### src/rtl/ram_sdp_clr_pkg.sv
// Shared types and constants for the simple-dual-port RAM with clear sequencer.
// Read-during-write mode encodings select how a same-address read sees a write.
package ram_pkg;

  typedef enum logic {
    RAM_IDLE  = 1'b0,
    RAM_CLEAR = 1'b1
  } ram_state_e;

  localparam int RDW_READ_OLD      = 0;
  localparam int RDW_WRITE_THROUGH = 1;

endpackage

### src/rtl/ram_sdp_clr_if.sv
// Bus bundle for ram_sdp_clr: write port, read port and clear control/status.
// master drives requests, slave (the RAM) returns read data, valid and busy.
interface ram_sdp_clr_if #(
  parameter int DATA_WIDTH = 4,
  parameter int ADDR_WIDTH = 5
);
  logic                  clear_req;
  logic                  busy;
  logic                  wr_en;
  logic [ADDR_WIDTH-1:0] wr_addr;
  logic [DATA_WIDTH-1:0] wr_data;
  logic                  rd_en;
  logic [ADDR_WIDTH-1:0] rd_addr;
  logic [DATA_WIDTH-1:0] rd_data;
  logic                  rd_valid;

  modport master (
    output clear_req, wr_en, wr_addr, wr_data, rd_en, rd_addr,
    input  busy, rd_data, rd_valid
  );

  modport slave (
    input  clear_req, wr_en, wr_addr, wr_data, rd_en, rd_addr,
    output busy, rd_data, rd_valid
  );
endinterface

### src/rtl/ram_clear_fsm.sv
// Clear sequencer: sweeps CLEAR_VALUE over every address, one word per cycle.
// Owns busy; while clearing, the user write port is ignored.
module ram_clear_fsm
  import ram_pkg::*;
#(
  parameter int                    DATA_WIDTH  = 4,
  parameter int                    ADDR_WIDTH  = 5,
  parameter logic [DATA_WIDTH-1:0] CLEAR_VALUE = '0
) (
  input  logic                  clk,
  input  logic                  reset_n,
  input  logic                  clear_req,
  input  logic                  wr_en,
  input  logic [ADDR_WIDTH-1:0] wr_addr,
  input  logic [DATA_WIDTH-1:0] wr_data,
  output logic                  busy,
  output logic                  mem_we,
  output logic [ADDR_WIDTH-1:0] mem_waddr,
  output logic [DATA_WIDTH-1:0] mem_wdata
);

  localparam logic [ADDR_WIDTH-1:0] LAST_ADDR = '1;

  ram_state_e            state_q, state_d;
  logic [ADDR_WIDTH-1:0] clr_addr_q, clr_addr_d;
  logic                  busy_q, busy_d;

  always_comb begin
    state_d    = state_q;
    clr_addr_d = clr_addr_q;
    case (state_q)
      RAM_IDLE: begin
        if (clear_req) state_d = RAM_IDLE == RAM_IDLE ? RAM_CLEAR : RAM_IDLE;
      end
      RAM_CLEAR: begin
        // Address wraps back to zero so the next clear starts at the bottom.
        clr_addr_d = clr_addr_q + ADDR_WIDTH'(1);
        if (clr_addr_q == LAST_ADDR) state_d = RAM_IDLE;
      end
      default: state_d = RAM_IDLE;
    endcase
    busy_d = (state_d == RAM_CLEAR);
  end

  always_ff @(posedge clk or negedge reset_n) begin
    if (!reset_n) begin
      state_q    <= RAM_CLEAR;
      clr_addr_q <= '0;
      busy_q     <= 1'b1;
    end else begin
      state_q    <= state_d;
      clr_addr_q <= clr_addr_d;
      busy_q     <= busy_d;
    end
  end

  assign busy = busy_q;

  always_comb begin
    mem_we    = wr_en;
    mem_waddr = wr_addr;
    mem_wdata = wr_data;
    if (state_q == RAM_CLEAR) begin
      mem_we    = 1'b1;
      mem_waddr = clr_addr_q;
      mem_wdata = CLEAR_VALUE;
    end
  end

endmodule

### src/rtl/ram_sdp_clr.sv
// Simple-dual-port RAM with hardware clear; 1-cycle registered read.
// Reads and writes are dropped while busy; rd_data holds, rd_valid stays low.
module ram_sdp_clr
  import ram_pkg::*;
#(
  parameter int                    DATA_WIDTH  = 4,
  parameter int                    ADDR_WIDTH  = 5,
  parameter int                    RDW_MODE    = RDW_READ_OLD,
  parameter logic [DATA_WIDTH-1:0] CLEAR_VALUE = '0
) (
  input  logic          clk,
  input  logic          reset_n,
  ram_sdp_clr_if.slave  bus
);

  localparam int DEPTH = 2 ** ADDR_WIDTH;

  logic [DATA_WIDTH-1:0] mem [DEPTH];

  logic                  busy;
  logic                  mem_we;
  logic [ADDR_WIDTH-1:0] mem_waddr;
  logic [DATA_WIDTH-1:0] mem_wdata;
  logic                  rd_en_eff;
  logic [DATA_WIDTH-1:0] rd_data_q, rd_data_d;
  logic                  rd_valid_q, rd_valid_d;

  ram_clear_fsm #(
    .DATA_WIDTH  (DATA_WIDTH),
    .ADDR_WIDTH  (ADDR_WIDTH),
    .CLEAR_VALUE (CLEAR_VALUE)
  ) u_clear_fsm (
    .clk       (clk),
    .reset_n   (reset_n),
    .clear_req (bus.clear_req),
    .wr_en     (bus.wr_en),
    .wr_addr   (bus.wr_addr),
    .wr_data   (bus.wr_data),
    .busy      (busy),
    .mem_we    (mem_we),
    .mem_waddr (mem_waddr),
    .mem_wdata (mem_wdata)
  );

  // No reset on the array so it stays mappable onto block RAM.
  always_ff @(posedge clk) begin
    if (mem_we) mem[mem_waddr] <= mem_wdata;
  end

  assign rd_en_eff = bus.rd_en & ~busy;

  always_comb begin
    rd_valid_d = rd_en_eff;
    rd_data_d  = rd_data_q;
    if (rd_en_eff) begin
      rd_data_d = mem[bus.rd_addr];
      if ((RDW_MODE == RDW_WRITE_THROUGH) && mem_we && (mem_waddr == bus.rd_addr))
        rd_data_d = mem_wdata;
    end
  end

  always_ff @(posedge clk or negedge reset_n) begin
    if (!reset_n) begin
      rd_data_q  <= '0;
      rd_valid_q <= 1'b0;
    end else begin
      rd_data_q  <= rd_data_d;
      rd_valid_q <= rd_valid_d;
    end
  end

  assign bus.busy     = busy;
  assign bus.rd_data  = rd_data_q;
  assign bus.rd_valid = rd_valid_q;

endmodule

### src/flat_wrapper.sv
// flat-port wrapper written by rule: the top's interface ports become plain ports
module ram_sdp_clr_flat import ram_pkg::*;
#(
  parameter int                    DATA_WIDTH  = 4,
  parameter int                    ADDR_WIDTH  = 5,
  parameter int                    RDW_MODE    = RDW_READ_OLD,
  parameter logic [DATA_WIDTH-1:0] CLEAR_VALUE = '0
)
  (clk, reset_n, bus_clear_req, bus_wr_en, bus_wr_addr, bus_wr_data, bus_rd_en, bus_rd_addr, bus_busy, bus_rd_data, bus_rd_valid);
  ram_sdp_clr_if #(.DATA_WIDTH(DATA_WIDTH), .ADDR_WIDTH(ADDR_WIDTH)) bus_i ();
  input  logic clk;
  input  logic reset_n;
  input wire logic [$bits(bus_i.clear_req)-1:0] bus_clear_req;
  input wire logic [$bits(bus_i.wr_en)-1:0] bus_wr_en;
  input wire logic [$bits(bus_i.wr_addr)-1:0] bus_wr_addr;
  input wire logic [$bits(bus_i.wr_data)-1:0] bus_wr_data;
  input wire logic [$bits(bus_i.rd_en)-1:0] bus_rd_en;
  input wire logic [$bits(bus_i.rd_addr)-1:0] bus_rd_addr;
  output wire logic [$bits(bus_i.busy)-1:0] bus_busy;
  output wire logic [$bits(bus_i.rd_data)-1:0] bus_rd_data;
  output wire logic [$bits(bus_i.rd_valid)-1:0] bus_rd_valid;
  assign bus_i.clear_req = bus_clear_req;
  assign bus_i.wr_en = bus_wr_en;
  assign bus_i.wr_addr = bus_wr_addr;
  assign bus_i.wr_data = bus_wr_data;
  assign bus_i.rd_en = bus_rd_en;
  assign bus_i.rd_addr = bus_rd_addr;
  assign bus_busy = bus_i.busy;
  assign bus_rd_data = bus_i.rd_data;
  assign bus_rd_valid = bus_i.rd_valid;
  ram_sdp_clr #(.DATA_WIDTH(DATA_WIDTH), .ADDR_WIDTH(ADDR_WIDTH), .RDW_MODE(RDW_MODE), .CLEAR_VALUE(CLEAR_VALUE)) u_core (.clk(clk), .reset_n(reset_n), .bus(bus_i));
endmodule
### config.mk
export PLATFORM = ihp-sg13g2
export DESIGN_NAME = ram_sdp_clr_flat
export DESIGN_NICKNAME = d
export VERILOG_FILES = /design/src/rtl/ram_sdp_clr_pkg.sv /design/src/rtl/ram_sdp_clr_if.sv /design/src/rtl/ram_clear_fsm.sv /design/src/rtl/ram_sdp_clr.sv /design/src/flat_wrapper.sv
export SDC_FILE = /design/constraint.sdc
export NUM_CORES = 1
export LEC_CHECK = 0
export BUFFER_PORTS_ARGS = -buffer_cell sg13g2_buf_2
export CORE_MARGIN = 24
export CORE_UTILIZATION = 40
export CTS_CLUSTER_DIAMETER = 40
export DETAILED_ROUTE_END_ITERATION = 8
export GPL_ROUTABILITY_DRIVEN = 0
export PLACE_DENSITY = 0.63
export SYNTH_ARGS = -nofsm -noshare
export SYNTH_HDL_FRONTEND = slang
export SYNTH_SLANG_ARGS = --single-unit
export TNS_END_PERCENT = 5
### constraint.sdc
create_clock -name clk -period 1.4 [get_ports clk]
set_input_delay 0.21 -clock clk [delete_from_list [all_inputs] [get_ports clk]]
set_output_delay 0.21 -clock clk [all_outputs]
set_load 0.02 [all_outputs]
== After elaboration in Yosys (flattened, before gate mapping) ==
Memories as Yosys holds them, arrays and structs flattened. A register that Yosys moved wholly into a read port is not among the register bits.
Index checks and enable logic that the tools add are counted.

* Register bits after elaboration: 7
* Bits in latches: 0
* RAM bits: 128
* Bits in read-only memories: 0
* Bits of input ports: 19
* Output and inout port bits: 6
* Logic and storage cells: 17
* Memories kept: 1

{| class="wikitable"
|+ Memory list
! memory !! words !! width !! rd ports !! clocked after memory_dff !! write ports !! RTL line !! text
|-
| u_core.mem || 32 || 4 || 1 || 1 || 1 || ram_sdp_clr.sv:18 || <nowiki>logic [DATA_WIDTH-1:0] mem [DEPTH];</nowiki>
|}

* $add $sub $neg: 1
* Multiply operators: 0
* Divide/modulo/power cells: 0
* Magnitude comparators: 0
* Equality and inequality tests: 1
* Shifts and indexed selects: 0
* Mux-type cells: 8
* Bitwise logic cells: 2
* Reduce and logical (&&, ||, !) cells: 1

{| class="wikitable"
|+ Operators with widths
! kind !! count
|-
| 5-bit by 1-bit adder with 5-bit output, second input constant || 1
|-
| 5-bit equality test, second input constant || 1
|-
| 1-bit two-way mux || 5
|-
| 5-bit two-way mux || 1
|-
| 4-bit two-way mux || 1
|-
| 1-bit case mux with 2 select lines || 1
|-
| 1-bit bitwise AND || 1
|-
| 1-bit logical NOT || 1
|-
| 1-bit inverter || 1
|}

== Depth between registers and ports, before layout ==
Gate-level depths: netlist of run 1.

* Word-level depth: 3
* Gate-level depth with buffers: 8
* Mapped depth without buffers: 5

== Cells and area by module ==
A second synthesis of run 1 with hierarchy kept.

* Cells, all modules: 518
* Area, all modules: 12539.3 um^2

{| class="wikitable"
|+ Modules (own cells, without submodules)
! module !! times used !! cells an instance !! area each (um^2) !! seq. area each (um^2)
|-
| ram_sdp_clr || 1 || 489 || 11965.9 || 6515.5
|-
| ram_clear_fsm || 1 || 29 || 573.4 || 293.9
|}

== Worst setup path before layout of run 1 ==
OpenSTA, ideal clock, no wires.

* Path kind: input to register
* Start point: in bus_rd_addr[2]
* End point: reg u_core.rd_data_q[3] (netlist: u_core.bus.rd_data[3]) (read register of u_core.mem)
* Library setup time: 122 ps
* Data arrival time: 990 ps
* Required time: 1278 ps
* Setup slack: 288 ps
* Stages: 8
* Buffers on the path: 3
* Cells stage by stage: buf_8 > buf_16 > buf_16 > mux2_1 > mux4_1 > nor2_1 > nor4_2 > mux2_1

{| class="wikitable"
|+ RTL lines
! item !! RTL line !! text
|-
| from (decl) || flat_wrapper.sv:18 || <nowiki>input wire logic [$bits(bus_i.rd_addr)-1:0] bus_rd_addr;</nowiki>
|-
| to (decl) || ram_sdp_clr.sv:25 || <nowiki>logic [DATA_WIDTH-1:0] rd_data_q, rd_data_d;</nowiki>
|}

==> qor.csv, run 1 <==
metric,value,unit
Pwr Density,816.2,nW/um^2
synthesized flop and latch total,139,
"top cells by area, synth","dfrbpq_1, mux2_1, mux4_1",
total power,12.53,mW
GR Util Metal3,0.09683,
CP Capture Type,register,
Worst Max-Slew Pin Slew,292.8,ps
Die X,225.9,microns
worst hold path type,input port to register,
drc violations,0,
post-route ant nets,0,
syn avg cell area,25.64,sq um
Initial DRC Count,126,
Starting Density,0.4101,
maximum clock rate,779.8,MHz
Syn Inst Count,494,
Crit Path Max Fanout,8,
Yosys top cell by area,dfrbpq_1,
failing checks,fanout limit,
clk buf depth,3,
Max transition margin,0.8832,
Hold Slack,83.02,ps
RSZ-0062 raised after global routing,no,
drt via density,5.848,
Netlist Area Pre-Place,12660,sq um
max-fanout violation count,1,
CTS buffer count,49,
post-detail-place hpwl,16610,microns
WL/cell,30.69,microns
final setup vio count,0,
Num Clock Sinks,139,
post-synth top area share,0.5377,
Critical Path Source Type,register,
grt Metal2 use,0.1460,
ys flop type,dfrbpq_1,
top post-synthesis cells by count,"mux2_1, dfrbpq_1, mux4_1",
status,"complete, but fails checks",
clk slew on worst S/H paths,30,ps
fin util,0.4971,
vias in the first global route,4624,
post-route insts no fill,717,
most used routing layer,Metal2,
antenna fix cells,0,
register area,6809,sq um
"Data required, critical path",1650,ps
grt ovf,0,
largest net degree at the start of global routing,17,
clock skew,5.414,ps
worst setup path class,register to register,
first-pass GRT wire length,33890,microns
max cap viols,0,
"Seq/Total Area, Yosys",0.5377,
Total Die Area,51050,sq um
filler instances,1691,
clock tree root driver cell,buf_8,
CTS tree,done,
slack of the critical path,117.6,ps
core footprint,30880,sq um
Static Leak,1077,nW
GR Util Metal4,0.0002568,
FP Rows,46,
min Tclk post-route,1282,ps
Port Buf Inserts,24,
CTS H-tree depth,5,
Tot GR Track Use,0.05951,
most instantiated library cell after synthesis,mux2_1,
Via Count,4193,
fraction of layout cells with a size suffix above 1,0.1953,
Critical Path AT,1530,ps
VDD IR max,10.83,mV
Layout area overhead,21.20,%
hold violation count in the final report,0,
Tap Cells,0,
initial antenna violation count,0,
total iterations of the first detailed-routing run,4,
hold_buf cts,0,
dpl ws,1.321,ps
post-synthesis cell type count,32,
area occupied by multi-input gates,5195,sq um
Final Cycle Share,0.9160,
Cells after DPL,654,
total of warnings raised by yosys,1,
nets,727,
Max Slew Vio Count,0,
Die Ht,225.9,microns
clock insertion delay at the later pin of the skew report,370,ps
Top Ports,25,
final WL,22000,microns
flip-flops by register name (all words and copies together), names as in the netlist:
register	cells
u_core.mem	128
u_core.u_clear_fsm.busy	1
u_core.bus.rd_valid	1
u_core.u_clear_fsm.clr_addr_q	5
u_core.bus.rd_data	4
power breakdown:
group	switching (mW)	internal, mW
sequential	0.119	5.76
clock	1.42	3.41
combinational	0.919	0.901
total	2.46	10.1
cell usage in the layout, fill, tap and decap left out, types with 6 or more instances in the layout:
| cell | count |
|---|---|
| mux2_1 | 164 |
| dfrbpq_1 | 139 |
| tiehi | 128 |
| buf_8 | 41 |
| buf_2 | 30 |
| buf_1 | 30 |
| mux4_1 | 24 |
| nor2_2 | 19 |
| buf_16 | 17 |
| inv_1 | 16 |
| nand2_1 | 11 |
| and2_1 | 10 |
| nand2_2 | 10 |
| nand2b_1 | 9 |
| nor2_1 | 7 |
| nor2b_1 | 7 |
| nor3_1 | 7 |
| buf_4 | 7 |
| nand2b_2 | 6 |
layout make-up:
type / count / share of cell area
tie cells: 128 / 0.06052
clock inverters: 11 / 0.003901
clock buffers: 49 / 0.09799
repair buffers: 76 / 0.05378
inverters: 5 / 0.001773
flip-flops and latches: 139 / 0.4436
multi-input cells: 309 / 0.3384
path summary, 6_finish.rpt:
path | end | depth (start not counted) | from | slack [ps]
setup / recovery | u_core.mem[18][2] | 7 | u_core.u_clear_fsm.busy | 120
hold / removal | u_core.u_clear_fsm.busy | 4 | bus_clear_req | 80
setup reg to reg | u_core.mem[18][2] | 7 | u_core.u_clear_fsm.busy | 120
hold reg to reg | u_core.u_clear_fsm.clr_addr_q[3] | 1 | u_core.u_clear_fsm.clr_addr_q[3] | 290
max in group asynchronous | u_core.bus.rd_data[2] | 2 | reset_n | 1030
min in group asynchronous | u_core.u_clear_fsm.clr_addr_q[3] | 1 | reset_n | 90
cell families after synthesis:
logic type,after synthesis,synth area share
multiplexers,192,0.3135
flip-flops,139,0.5377
AND/OR/NAND/NOR,102,0.08267
buffers and inverters,45,0.05186
AO/OA/AOI/OAI,10,0.008017
XOR/XNOR,5,0.005731
other,1,0.0005731
stage by stage:
step | TNS [ps] | instance area (sq um)
after global placement | -7.528 | 13740
after global routing | 0 | 15350
after CTS | 0 | 15300
after detailed placement | 0 | 13740
after floorplan | 0 | 13590
final | 0 | 15350
repair_timing:
action / in CTS / in global routing
gates resized for setup: 0 / 4
setup buffers: 0 / 3
setup endpoints to repair: 0 / 107
per-layer routing:
metal / wire length [microns] / part of all wire
Metal5: 0 / 0
Metal4: 481 / 0.022
Metal3: 9856 / 0.45
Metal2: 11670 / 0.53
critical path: stages, from the launching register on:
cell	delay [ps]
dfrbpq_1	180
buf_4	120
o21ai_1	130
buf_1	100
buf_1	80
nand2b_2	160
nor2_2	190
mux2_1	200
Power figures use the tool's default switching activity.
==> run 2, diff against run 1 <==
Settings changed: RECOVER_POWER set to 100, SLEW_MARGIN set to 20.
==> run 2 against run 1 <==
Design area is 0.24% lower. Final cell count stayed put. First-iteration DRC count is 4.0% lower. Routed wire length hardly changed. Die area stayed put. Global-route usage stayed put. The flow still finishes with violations (fanout limit). Power is 0.30% lower. Hold slack hardly changed. Setup slack worse by 6.1 ps. Sequential power hardly changed. Critical endpoint is now u_core.mem[27][0]. Combinational power hardly changed.
==> qor.csv, run 2 (synthesis results as in run 1) <==
metric,value,unit
status,"complete, but fails checks",
failing checks,fanout limit,
Pwr Density,815.7,nW/um^2
slack of the critical path,111.5,ps
hold violation count in the final report,0,
CTS tree,done,
Static Leak,1078,nW
"Data required, critical path",1650,ps
Critical Path AT,1540,ps
initial antenna violation count,0,
first-pass GRT wire length,33890,microns
fraction of layout cells with a size suffix above 1,0.1771,
drt via density,5.823,
CTS H-tree depth,5,
most frequent cells in the layout,"mux2_1, dfrbpq_1, tiehi",
max cap viols,0,
"delay-heaviest family, CP",simple AND/OR/NAND/NOR gates,
worst setup path class,register to register,
Worst Max-Slew Pin Slew,281.3,ps
Hold Slack,83.43,ps
register area,6809,sq um
Starting Density,0.4101,
total iterations of the first detailed-routing run,4,
clk slew on worst S/H paths,30,ps
Max Slew Vio Count,0,
CTS buffer count,49,
vias in the first global route,4624,
Num Clock Sinks,139,
nets,727,
Max transition margin,0.8878,
Port Buf Inserts,24,
final setup vio count,0,
Total Die Area,51050,sq um
Tap Cells,0,
FP Rows,46,
Crit Path Max Fanout,8,
RSZ-0062 raised after global routing,no,
dpl ws,1.321,ps
antenna fix cells,0,
CP cell instances,buf_4 > o21ai_1 > buf_2 > and2_1 > nand2_1 > mux2_1,
CP Capture Type,register,
hold_buf cts,0,
Layout area overhead,20.92,%
clock skew,7.530,ps
clock tree root driver cell,buf_8,
post-detail-place hpwl,16610,microns
post-route ant nets,0,
Final Cycle Share,0.9203,
area occupied by multi-input gates,5171,sq um
VDD IR max,16.68,mV
Die X,225.9,microns
Die Ht,225.9,microns
Critical Path Source Type,register,
Tot GR Track Use,0.05951,
total power,12.49,mW
WL/cell,30.68,microns
Initial DRC Count,121,
max-fanout violation count,1,
min Tclk post-route,1288,ps
Buf/Inv on CP,2,
clock insertion delay at the later pin of the skew report,370,ps
filler instances,1694,
Top Ports,25,
largest net degree at the start of global routing,17,
worst hold path type,input port to register,
maximum clock rate,776.1,MHz
setup total negative slack,0,ps
clk buf depth,3,
final WL,22000,microns
"commonest non-fill, non-tap cell in the layout",mux2_1,
core footprint,30880,sq um
Worst path slowest cell,nand2_1,
Largest register FFs,128,
CP peak stage delay,210,ps
most flop-heavy register,u_core.mem,
fin util,0.4959,
grt ovf,0,
Via Count,4175,
drc violations,0,
[run 2: changes by cell type in the layout (fill, tap and decap cells not counted), moves of 3 or more]
cell	change
buf_2	-7
nand2_2	-3
buf_1	+7
nand2_1	+3
[run 2: metal layers]
metal	part of all wire	global-route usage	wire length, microns
Metal2	0.53	0.1460	11690
Metal4	0.019	0.0002568	420
Metal5	0.0029	0	63
Metal3	0.45	0.09683	9821
[run 2: path summary, 6_finish.rpt]
path,from,endpoint,slack [ps],cells past startpoint
worst max-delay path,u_core.u_clear_fsm.busy,u_core.mem[27][0],110,6
min in group asynchronous,reset_n,u_core.u_clear_fsm.clr_addr_q[3],180,1
worst min-delay path,bus_clear_req,u_core.u_clear_fsm.busy,80,4
max in group asynchronous,reset_n,u_core.bus.rd_data[2],940,2
worst min register to register,u_core.u_clear_fsm.clr_addr_q[3],u_core.u_clear_fsm.clr_addr_q[3],290,1
worst max register to register,u_core.u_clear_fsm.busy,u_core.mem[27][0],110,6
[run 2: worst reg2reg max path: stages, from the launching register on]
cell	delay (ps)
dfrbpq_1	170
buf_4	90
o21ai_1	180
buf_2	180
and2_1	130
nand2_1	210
mux2_1	190
[run 2: final cells by class]
cell class              instances  share of cell area
clock inverters                11            0.003910
flip-flops and latches        139              0.4447
multi-input cells             309              0.3377
inverters                       5            0.001777
clock buffers                  49             0.09822
repair buffers                 76             0.05308
tie cells                     128             0.06066
[run 2: power by group]
group          switching, mW  internal, mW
Combinational          0.908         0.882
Sequential             0.118          5.76
Clock                   1.41          3.41
Total                   2.44          10.0
[run 2: repair_timing]
action,CTS,global route
gates resized for setup,0,4
setup buffers,0,3
setup endpoints to repair,0,107
[run 2: through the flow]
step           instances  instance area, sq um
2_1_floorplan        621                 13590
3_3_place_gp         654                 13740
3_5_place_dp         654                 13740
4_1_cts              714                 15300
5_1_grt              717                 15310
6_report             717                 15310
==> run 3, diff against run 2 <==
Settings changed: RECOVER_POWER 100 to 25.
==> run 3 against run 2 <==
The flow still finishes with violations (fanout limit). Largest cell class unchanged. Largest power group unchanged. Clock skew barely moved. Utilization is essentially flat. Highest routed layer unchanged. Register-to-register slack hardly changed. Setup slack better by 3.6 ps.
==> qor.csv, run 3 (synthesis results as in run 1) <==
metric,value,unit
total power,12.50,mW
core footprint,30880,sq um
Buf/Inv on CP,2,
fraction of layout cells with a size suffix above 1,0.1799,
Port Buf Inserts,24,
Tot GR Track Use,0.05951,
clk slew on worst S/H paths,30,ps
CP peak stage delay,210,ps
Pwr Density,815.9,nW/um^2
Critical Path Source Type,register,
vias in the first global route,4624,
filler instances,1693,
CP cell instances,buf_4 > o21ai_1 > buf_2 > and2_1 > nand2_1 > mux2_1,
maximum clock rate,778.3,MHz
drt via density,5.833,
worst hold path type,input port to register,
clock skew,7.248,ps
initial antenna violation count,0,
min Tclk post-route,1285,ps
Worst Max-Slew Pin Slew,281.3,ps
Max transition margin,0.8878,
total iterations of the first detailed-routing run,4,
hold violation count in the final report,0,
"commonest non-fill, non-tap cell in the layout",mux2_1,
Via Count,4182,
clock tree root driver cell,buf_8,
CTS buffer count,49,
Final Cycle Share,0.9178,
CTS tree,done,
Initial DRC Count,115,
Tap Cells,0,
post-route ant nets,0,
drc violations,0,
CP Capture Type,register,
largest net degree at the start of global routing,17,
final setup vio count,0,
WL/cell,30.69,microns
"Data required, critical path",1650,ps
failing checks,fanout limit,
Die Ht,225.9,microns
Static Leak,1078,nW
"delay-heaviest family, CP",simple AND/OR/NAND/NOR gates,
clk buf depth,3,
Die X,225.9,microns
Crit Path Max Fanout,8,
Layout area overhead,20.99,%
most frequent cells in the layout,"mux2_1, dfrbpq_1, tiehi",
nets,727,
Largest register FFs,128,
Top Ports,25,
final WL,22000,microns
FP Rows,46,
Max Slew Vio Count,0,
RSZ-0062 raised after global routing,no,
max cap viols,0,
VDD IR max,16.81,mV
post-detail-place hpwl,16610,microns
CTS H-tree depth,5,
Num Clock Sinks,139,
Critical Path AT,1530,ps
Total Die Area,51050,sq um
first-pass GRT wire length,33890,microns
antenna fix cells,0,
most flop-heavy register,u_core.mem,
clock insertion delay at the later pin of the skew report,370,ps
Starting Density,0.4101,
worst setup path class,register to register,
grt ovf,0,
max-fanout violation count,1,
Hold Slack,83.42,ps
status,"complete, but fails checks",
Worst path slowest cell,nand2_1,
run 3: cell types whose count changed in the layout (fill, tap and decap cells not counted):
| cell | change |
|---|---|
| nand2b_1 | -1 |
| nor2_2 | +1 |
| nand2b_2 | +1 |
| nor2_1 | -1 |
run 3: what timing repair did:
| action | in CTS | in global routing |
|---|---|---|
| gates resized for setup | 0 | 4 |
| setup buffers | 0 | 3 |
| hold buffers | 0 | 0 |
| setup endpoints to repair | 0 | 107 |
run 3: area by class of cell:
| class | count | area, sq um | area share |
|---|---|---|---|
| clock buffers | 49 | 1504 | 0.09816 |
| clock inverters | 11 | 59.88 | 0.003908 |
| inverters | 5 | 27.22 | 0.001776 |
| multi-input cells | 309 | 5180 | 0.3381 |
| flip-flops and latches | 139 | 6809 | 0.4444 |
| tie cells | 128 | 929.0 | 0.06063 |
| repair buffers | 76 | 812.9 | 0.05305 |
run 3: worst paths after layout:
path | from | to | slack (ps) | cells past startpoint
max in group asynchronous | reset_n | u_core.bus.rd_data[2] | 940 | 2
hold / removal | bus_clear_req | u_core.u_clear_fsm.busy | 80 | 4
min in group asynchronous | reset_n | u_core.u_clear_fsm.clr_addr_q[3] | 180 | 1
hold reg to reg | u_core.u_clear_fsm.clr_addr_q[3] | u_core.u_clear_fsm.clr_addr_q[3] | 290 | 1
setup / recovery | u_core.u_clear_fsm.busy | u_core.mem[27][0] | 120 | 6
setup reg to reg | u_core.u_clear_fsm.busy | u_core.mem[27][0] | 120 | 6
run 3: routing by layer:
| metal | global-route usage | wire length, microns |
|---|---|---|
| Metal5 | 0 | 63 |
| Metal4 | 0.0002568 | 219 |
| Metal3 | 0.09683 | 9827 |
| Metal2 | 0.1460 | 11890 |
run 3: where the power goes:
group / switching (mW) / total [mW] / internal, mW
Clock: 1.41 / 4.82 / 3.41
Combinational: 0.913 / 1.80 / 0.888
Sequential: 0.118 / 5.88 / 5.76
Total: 2.45 / 12.5 / 10.1
run 3: worst min-delay path, stage by stage:
cell and delay (ps):
buf_2 50, inv_1 30, a22oi_1 90, inv_1 30
run 3: through the flow:
step / setup slack (ps) / std cells / utilization / cell area [sq um] / TNS (ps)
floorplan: 288.3 / 621 / - / 13590 / 0
global placement: -7.528 / 654 / 0.4448 / 13740 / -7.528
detailed placement: 1.321 / 654 / 0.4448 / 13740 / 0
CTS: 9.001 / 714 / 0.4954 / 15300 / 0
global route: 14.55 / 717 / 0.4962 / 15320 / 0
finish: 115.1 / 717 / 0.4962 / 15320 / 0
